**src/rtl/cpu_run_pkg.sv**
```systemverilog
// Shared run-controller types and a counter-width helper.
// Pure declarations; no latency, no backpressure.
package cpu_run_pkg;

    typedef enum logic [1:0] {
        HALT = 2'd0,
        RUN  = 2'd1,
        STEP = 2'd2
    } run_state_t;

    // A modulo-n counter needs at least one bit even when n is 1.
    function automatic int cnt_width(input int n);
        return (n > 1) ? $clog2(n) : 1;
    endfunction

endpackage

```
**src/rtl/button_debouncer.sv**
```systemverilog
// Synchronizes and debounces one raw button; press is a one-cycle pulse on accepted 0->1.
// Latency 3+DEBOUNCE cycles from a clean raw edge to press; no backpressure.
module button_debouncer
    import cpu_run_pkg::*;
#(
    parameter int DEBOUNCE = 4
) (
    input  logic clock,
    input  logic n_reset,
    input  logic raw,
    output logic level,
    output logic press
);

    localparam int CW = cnt_width(DEBOUNCE);

    logic          r_sync1;
    logic          r_sync2;
    logic          r_level;
    logic          r_level_q;
    logic          r_press;
    logic [CW-1:0] r_cnt;

    always_ff @(posedge clock or negedge n_reset) begin
        if (!n_reset) begin
            r_sync1   <= 1'b0;
            r_sync2   <= 1'b0;
            r_level   <= 1'b0;
            r_level_q <= 1'b0;
            r_press   <= 1'b0;
            r_cnt     <= '0;
        end else begin
            r_sync1 <= raw;
            r_sync2 <= r_sync1;
            // Any sample matching the accepted level restarts the stability window.
            if (r_sync2 == r_level) begin
                r_cnt <= '0;
            end else if (r_cnt == CW'(DEBOUNCE - 1)) begin
                r_level <= r_sync2;
                r_cnt   <= '0;
            end else begin
                r_cnt <= r_cnt + CW'(1);
            end
            r_level_q <= r_level;
            r_press   <= r_level & ~r_level_q;
        end
    end

    assign level = r_level;
    assign press = r_press;

endmodule

```
**src/rtl/cpu_run_controller.sv**
```systemverilog
// Run/halt/single-step sequencer producing a divided-rate cpu_enable strobe for the 1-bit core.
// Strobe lands on the first tick after a state change; halt_req acts in the tick cycle; no backpressure.
module cpu_run_controller
    import cpu_run_pkg::*;
#(
    parameter int RATIO       = 2,
    parameter int DEBOUNCE    = 4,
    parameter int COUNT_WIDTH = 16
) (
    input  logic                   clock,
    input  logic                   n_reset,
    input  logic                   btn_run,
    input  logic                   btn_step,
    input  logic                   halt_req,
    output logic                   cpu_enable,
    output logic                   running,
    output logic [COUNT_WIDTH-1:0] step_count
);

    localparam int DW = cnt_width(RATIO);

    logic [DW-1:0]          r_div;
    run_state_t             r_state;
    logic                   r_running;
    logic [COUNT_WIDTH-1:0] r_count;
    logic                   w_tick;
    logic                   w_run_press;
    logic                   w_step_press;
    logic                   w_cpu_enable;

    button_debouncer #(.DEBOUNCE(DEBOUNCE)) u_run_btn (
        .clock   (clock),
        .n_reset (n_reset),
        .raw     (btn_run),
        .level   (),
        .press   (w_run_press)
    );

    button_debouncer #(.DEBOUNCE(DEBOUNCE)) u_step_btn (
        .clock   (clock),
        .n_reset (n_reset),
        .raw     (btn_step),
        .level   (),
        .press   (w_step_press)
    );

    assign w_tick       = (r_div == DW'(RATIO - 1));
    assign w_cpu_enable = w_tick & (((r_state == RUN) & ~halt_req) | (r_state == STEP));

    always_ff @(posedge clock or negedge n_reset) begin
        if (!n_reset) begin
            r_div <= '0;
        end else if (w_tick) begin
            r_div <= '0;
        end else begin
            r_div <= r_div + DW'(1);
        end
    end

    always_ff @(posedge clock or negedge n_reset) begin
        if (!n_reset) begin
            r_state   <= HALT;
            r_running <= 1'b0;
            r_count   <= '0;
        end else begin
            if (w_cpu_enable) begin
                r_count <= r_count + COUNT_WIDTH'(1);
            end
            case (r_state)
                HALT: begin
                    if (w_run_press) begin
                        r_state   <= RUN;
                        r_running <= 1'b1;
                    end else if (w_step_press) begin
                        r_state <= STEP;
                    end
                end
                RUN: begin
                    if ((w_tick & halt_req) | w_run_press) begin
                        r_state   <= HALT;
                        r_running <= 1'b0;
                    end
                end
                STEP: begin
                    // A run press keeps the pending step alive as the first RUN strobe.
                    if (w_run_press) begin
                        r_state   <= RUN;
                        r_running <= 1'b1;
                    end else if (w_tick) begin
                        r_state <= HALT;
                    end
                end
                default: begin
                    r_state   <= HALT;
                    r_running <= 1'b0;
                end
            endcase
        end
    end

    assign cpu_enable = w_cpu_enable;
    assign running    = r_running;
    assign step_count = r_count;

endmodule

```
**config.mk**
```make
export PLATFORM = asap7
export DESIGN_NAME = cpu_run_controller
export DESIGN_NICKNAME = d
export VERILOG_FILES = /design/src/rtl/cpu_run_pkg.sv /design/src/rtl/button_debouncer.sv /design/src/rtl/cpu_run_controller.sv
export SDC_FILE = /design/constraint.sdc
export NUM_CORES = 1
export LEC_CHECK = 0
export ABC_AREA = 1
export BUFFER_PORTS_ARGS = -buffer_cell BUFx3_ASAP7_75t_R
export CORE_UTILIZATION = 52
export CORNER = TC
export DETAILED_ROUTE_END_ITERATION = 7
export PLACE_DENSITY = 0.77
export SLEW_MARGIN = 10
export SYNTH_ARGS = -nofsm -noshare
export SYNTH_HDL_FRONTEND = slang
export SYNTH_SLANG_ARGS = --single-unit
```
**constraint.sdc**
```tcl
# times in ps, capacitances in fF
create_clock -name clock -period 215 [get_ports clock]
set_input_delay 32.25 -clock clock [delete_from_list [all_inputs] [get_ports clock]]
set_output_delay 32.25 -clock clock [all_outputs]
set_load 5 [all_outputs]
```
* Word-level counts from Yosys, hierarchy flattened
Index checks and enable logic that the tools add are counted.
Widths: inputs -> output; s select.
** Operators by class
- $add $sub $neg :: 4
- Equal/unequal tests :: 10
- Mux-type cells :: 14
- Bitwise logic cells :: 12
- Reduce and logical (&&, ||, !) cells :: 6
** Operators with widths (count)
- $mux 2 :: 9
- $add 16x1->16 const B :: 1
- $eq 2x2->1 const B :: 3
- $pmux 2 s3 :: 1
- $reduce_and 2->1 :: 3
- $and 1x1->1 :: 5
- $not 1->1 :: 5
- $add 2x1->2 const B :: 2
- $ne 2x1->1 const B :: 2
- $mux 1 :: 3
- $ne 3x1->1 const B :: 1
- $ne 3x2->1 const B :: 1
- $reduce_and 3->1 :: 1
- $eq 1x1->1 :: 2
- $eq 2x1->1 const B :: 1
- $logic_not 2->1 :: 1
- $or 1x1->1 :: 2
- $pmux 1 s2 :: 1
- $reduce_or 2->1 :: 1
- $add 1x1->1 const B :: 1
** Word-level totals
- Flip-flop bits (word level) :: 34
- Input bits :: 5
- Output and inout bits :: 18
- Logic and storage cells :: 62

* Logic depth before layout (Yosys ltp)
- Word-level depth :: 4
- Mapped depth :: 8
- Depth with buffers taken out :: 7

* Hierarchy
From an unflattened synthesis, not the netlist that was laid out.
** Second synthesis, totals
- Cells, all modules :: 194
- Area total of the unflattened synthesis :: 28.387 um^2
** By module, submodules not included
- cpu_run_controller :: instances 1, cells an instance 150, area each 20.281 um^2, seq. area each 7.582 um^2
- button_debouncer :: instances 2, cells an instance 22, area each 4.053 um^2, seq. area each 2.654 um^2

* Least setup slack after synthesis
OpenSTA, ideal clock, no wires.
- Path kind :: reg-to-reg
- Start :: register r_state[1]
- End :: register r_count[9], in the netlist step_count[9]
- Setup time :: 26.9 ps
- Arrival time :: 203.5 ps
- Data required time :: 188.1 ps
- Setup slack :: -15.5 ps
- Cell stages (with the launch flop) :: 7
- Path buffers :: 0
- Clock period less this slack :: 230.5 ps
- Cell sequence :: DFFASRHQNx1 > INVx4 > NOR2x2 > NAND2x2 > AOI21x1 > NAND2x1 > XOR2x1
** On the way
- Cells in the longest elaborated chain, start to end :: 4
- Elaborated cells on any way between the ends :: 5
- Those cells by class :: 2 x eq/ne; 3 x bitwise
** Ends and longest elaborated chain
- start: declaration :: RTL line cpu_run_controller.sv:23 : run_state_t r_state;
- start signal: assignment :: RTL line cpu_run_controller.sv:62 : r_state <= HALT;
- start signal: assignment :: RTL line cpu_run_controller.sv:72 : r_state <= RUN;
- start signal: assignment :: RTL line cpu_run_controller.sv:75 : r_state <= STEP;
- $eq 2x1->1 :: RTL line cpu_run_controller.sv:48 : assign w_cpu_enable = w_tick & (((r_state == RUN) & ~halt_req) | (r_state == STEP));
- $and 1x1->1 :: RTL line cpu_run_controller.sv:48
- $or 1x1->1 (*) :: RTL line cpu_run_controller.sv:48
- $and 1x1->1 (*) :: RTL line cpu_run_controller.sv:48
- end signal: assignment :: RTL line cpu_run_controller.sv:67 : r_count <= r_count + COUNT_WIDTH'(1);
- end: declaration :: RTL line cpu_run_controller.sv:25 : logic [COUNT_WIDTH-1:0] r_count;
Mark *: on every way between the ends. The rest lies on a longest branch, timed or not.
A chain may end at the register's enable or synchronous reset.

* Worst setup path after layout
- Start :: register r_state[1]
- End :: output cpu_enable
** On the way
- Cells in the longest elaborated chain, start to end :: 4
- Elaborated cells on any way between the ends :: 5
- Those cells by class :: 2 x eq/ne; 3 x bitwise
** Ends and longest elaborated chain
- $eq 2x1->1 :: RTL line cpu_run_controller.sv:48
- $and 1x1->1 :: RTL line cpu_run_controller.sv:48
- $or 1x1->1 (*) :: RTL line cpu_run_controller.sv:48
- $and 1x1->1 (*) :: RTL line cpu_run_controller.sv:48
- end: declaration :: RTL line cpu_run_controller.sv:15 : output logic cpu_enable,
Marked as above.

==> results.yml <==
timing:
  drv_slew: 0
  tightest_slew_ps: 101.8
  finalSetupViolations: 15
  worst_slack_ps: -43.68
  max_slew_margin: 0.6818
  finalCritPeriodShare: 1.203
  period_minus_slack_ps: 258.7
  rsz0062_at_grt: "yes"
  hold_violations: 0
  fin_tns_setup_ps: -453.0
  fmax_mhz: 3866
  fin_skew_ps: 3.876
status:
  violations: "setup timing"
  status: "complete, but fails checks"
clock_tree:
  cts_tree: "built"
  cts.htree.levels: 2
  cts_sinks: 34
  cts_buffers: 5
  clkSlewWorstSetupHoldPaths_ps: 30
  clock_path_buffers: 2
  clk_latency_ps: 50
  clock-root-buffer: "BUFx2"
worst_setup_path:
  critPathCaptureType: "primary output"
  critPathMaxStageDelay_ps: 75
  critical_path.max_fanout: 3
  startpoint_type: "flop"
  cp_cell_sequence: "INVx4 > NOR2x2 > NAND2x2 > NAND2x2 > BUFx6f > BUFx6f"
  cp_slowest_cell: "DFFASRHQNx1"
  cp.required_ps: 183
  path_buf_inv: 3
  path_class: "reg2out"
  r2r_slack_ps: -44
  cp.arrival_ps: 226
  cpLargestDelayFamily: "flip-flops"
die:
  placementRows: 25
  initial_utilization: 0.5436
  fp.dieH_um: 9.010
  io_pins: 23
  fp.coreArea_sq_um: 47.02
  die_w_um: 9.010
  dieArea_sq_um: 81.18
synth:
  ys_ff_latch: 34
  ys_warn_count: 1
  synth_most_common_cell: "DFFASRHQNx1"
  synthFlopType: "DFFASRHQNx1"
  synth_area_leaders: "DFFASRHQNx1 (50%), NOR2x1 (7.9%), NAND2x1 (7.5%), INVx1 (4.4%), XOR2x2 (4.4%)"
  yosysUniqueCellTypes: 25
  synth-seq-area-share: 0.5043
  yosys.area.top_type: "DFFASRHQNx1"
  synthCells: 163
  synth_area_sq_um: 25.56
  synth_common_cells: "DFFASRHQNx1 (34), INVx1 (26), NOR2x1 (23)"
  synth-async-reset-ratio: 1.000
  netlist.area_leader.share: 0.5043
  postSynthAreaPerCell_sq_um: 0.1568
final_layout:
  fin_util: 0.7612
  antenna_cells: 0
  nFillCells: 237
  drive_above_1_share: 0.4384
  nNetsFinal: 281
  syn_to_final_growth_pct: 40.04
global_routing:
  grt_pass1_wl_um: 683
  grt_max_degree: 35
  grt_util_all_layers: 0.06724
  grt_pass1_vias: 1580
  gr-total-overflow: 0
drt:
  detail_route.wl_per_cell_um: 1.202
  drc: 0
  vias: 1633
  ant_nets: 0
  drtIter0Drc: 36
  drt-pass1-iter-count: 2
  vias_per_cell: 5.009
  routed_wl_um: 392
pwr:
  p_per_area_mw_per_mm2: 22940
  p_leak_nw: 31.47
  peakVddDrop_v: 0.004844
placement:
  io_buffer_count: 22
  place.detailed.hpwl_um: 283.4
  finalWeightedCongestion: 0.4970
run:
  drv_cap: 0
hold_path:
  hp-class: "in2async"
## cell type report
cell class | count | area, sq um | share of cell area
flip-flops and latches | 34 | 12.89 | 0.3601
multi-input cells | 97 | 10.94 | 0.3055
repair buffers | 75 | 7.013 | 0.1959
inverters | 29 | 1.502 | 0.04196
tie cells | 34 | 1.487 | 0.04155
well taps | 50 | 1.458 | 0.04073
clock buffers | 7 | 0.5103 | 0.01426
## worst paths after layout
kind,start,endpoint,cells past startpoint
hold reg to reg,u_step_btn.r_sync1,u_step_btn.r_sync2,1
min in group clock,btn_run,u_run_btn.r_sync1,3
max in group asynchronous,n_reset,u_run_btn.r_cnt[1],2
setup reg to reg,r_div,step_count[13],7
hold / removal,n_reset,step_count[1],2
setup / recovery,r_state[1],cpu_enable,6
## report_power, final
part | switching, mW | leakage [nW] | internal (mW)
clock | 0.0573 | 0.477 | 0.0328
combinational | 0.229 | 24.8 | 0.217
sequential | 0.0433 | 6.17 | 0.242
total | 0.330 | 31.5 | 0.491
## layout by cell type (no fill, tap or decap)
master	instances
OR3x1	1
INVx4	1
BUFx3	61
OR2x2	2
NAND2x2	5
AOI21x1	3
NOR3x1	2
NAND2x1	21
AND2x2	9
XOR2x2	7
INVx3	2
DFFASRHQNx1	34
NOR2x2	2
AND4x1	2
AND3x1	2
INVx2	9
BUFx6f	9
OAI21x1	3
NOR2x1	23
NAND3x1	3
NAND3x2	2
AO21x1	3
BUFx2	12
INVx1	17
XOR2x1	5
AOI22x1	2
TIEHIx1	34
## repair_timing
item,in CTS,in global routing
hold endpoints to repair,36,0
hold buffers,5,0
setup buffers,12,13
setup endpoints to repair,23,29
pin swaps,5,4
gates cloned,0,0
gates resized for setup,9,16
## layer usage
layer,wire (um),vias to the layer above,GRT usage,share of wire
M7,0,-,0,0
M3,209,54,0.1380,0.53
M1,-,664,-,-
M6,0,0,0,0
M4,30,15,0.02656,0.077
M5,10,0,0.02181,0.026
M2,143,900,0.1425,0.36
## stage by stage
stage	area (sq um)	hold slack [ps]	std cells	power [mW]	worst slack [ps]
after detailed placement	32.12	36.60	289	0.6681	-11.43
after global placement	32.12	36.29	289	0.6649	-7.260
after CTS	34.26	5.167	313	0.7933	-46.29
final	35.79	3.375	326	0.8212	-43.68
after floorplan	27.02	11.09	196	0.5651	-14.94
after global routing	35.79	4.008	326	0.8507	-55.09
## cells by family (layout without fill, tap and decap cells)
logic type             count (synthesis)  after routing  share of synthesized area
XOR/XNOR                              12             12                    0.07815
AND/OR/NAND/NOR                       74             74                     0.2983
flip-flops                            34             34                     0.5043
other                                  1             34                   0.001711
AO/OA/AOI/OAI                         11             11                    0.04906
buffers and inverters                 31            111                    0.06845
## state kept, by name, indices dropped and copies added (netlist names), 2 cells and up
register and flops:
r_state 2, step_count 16, u_run_btn.r_cnt 2, u_step_btn.r_cnt 2
Power figures use the tool's default switching activity.
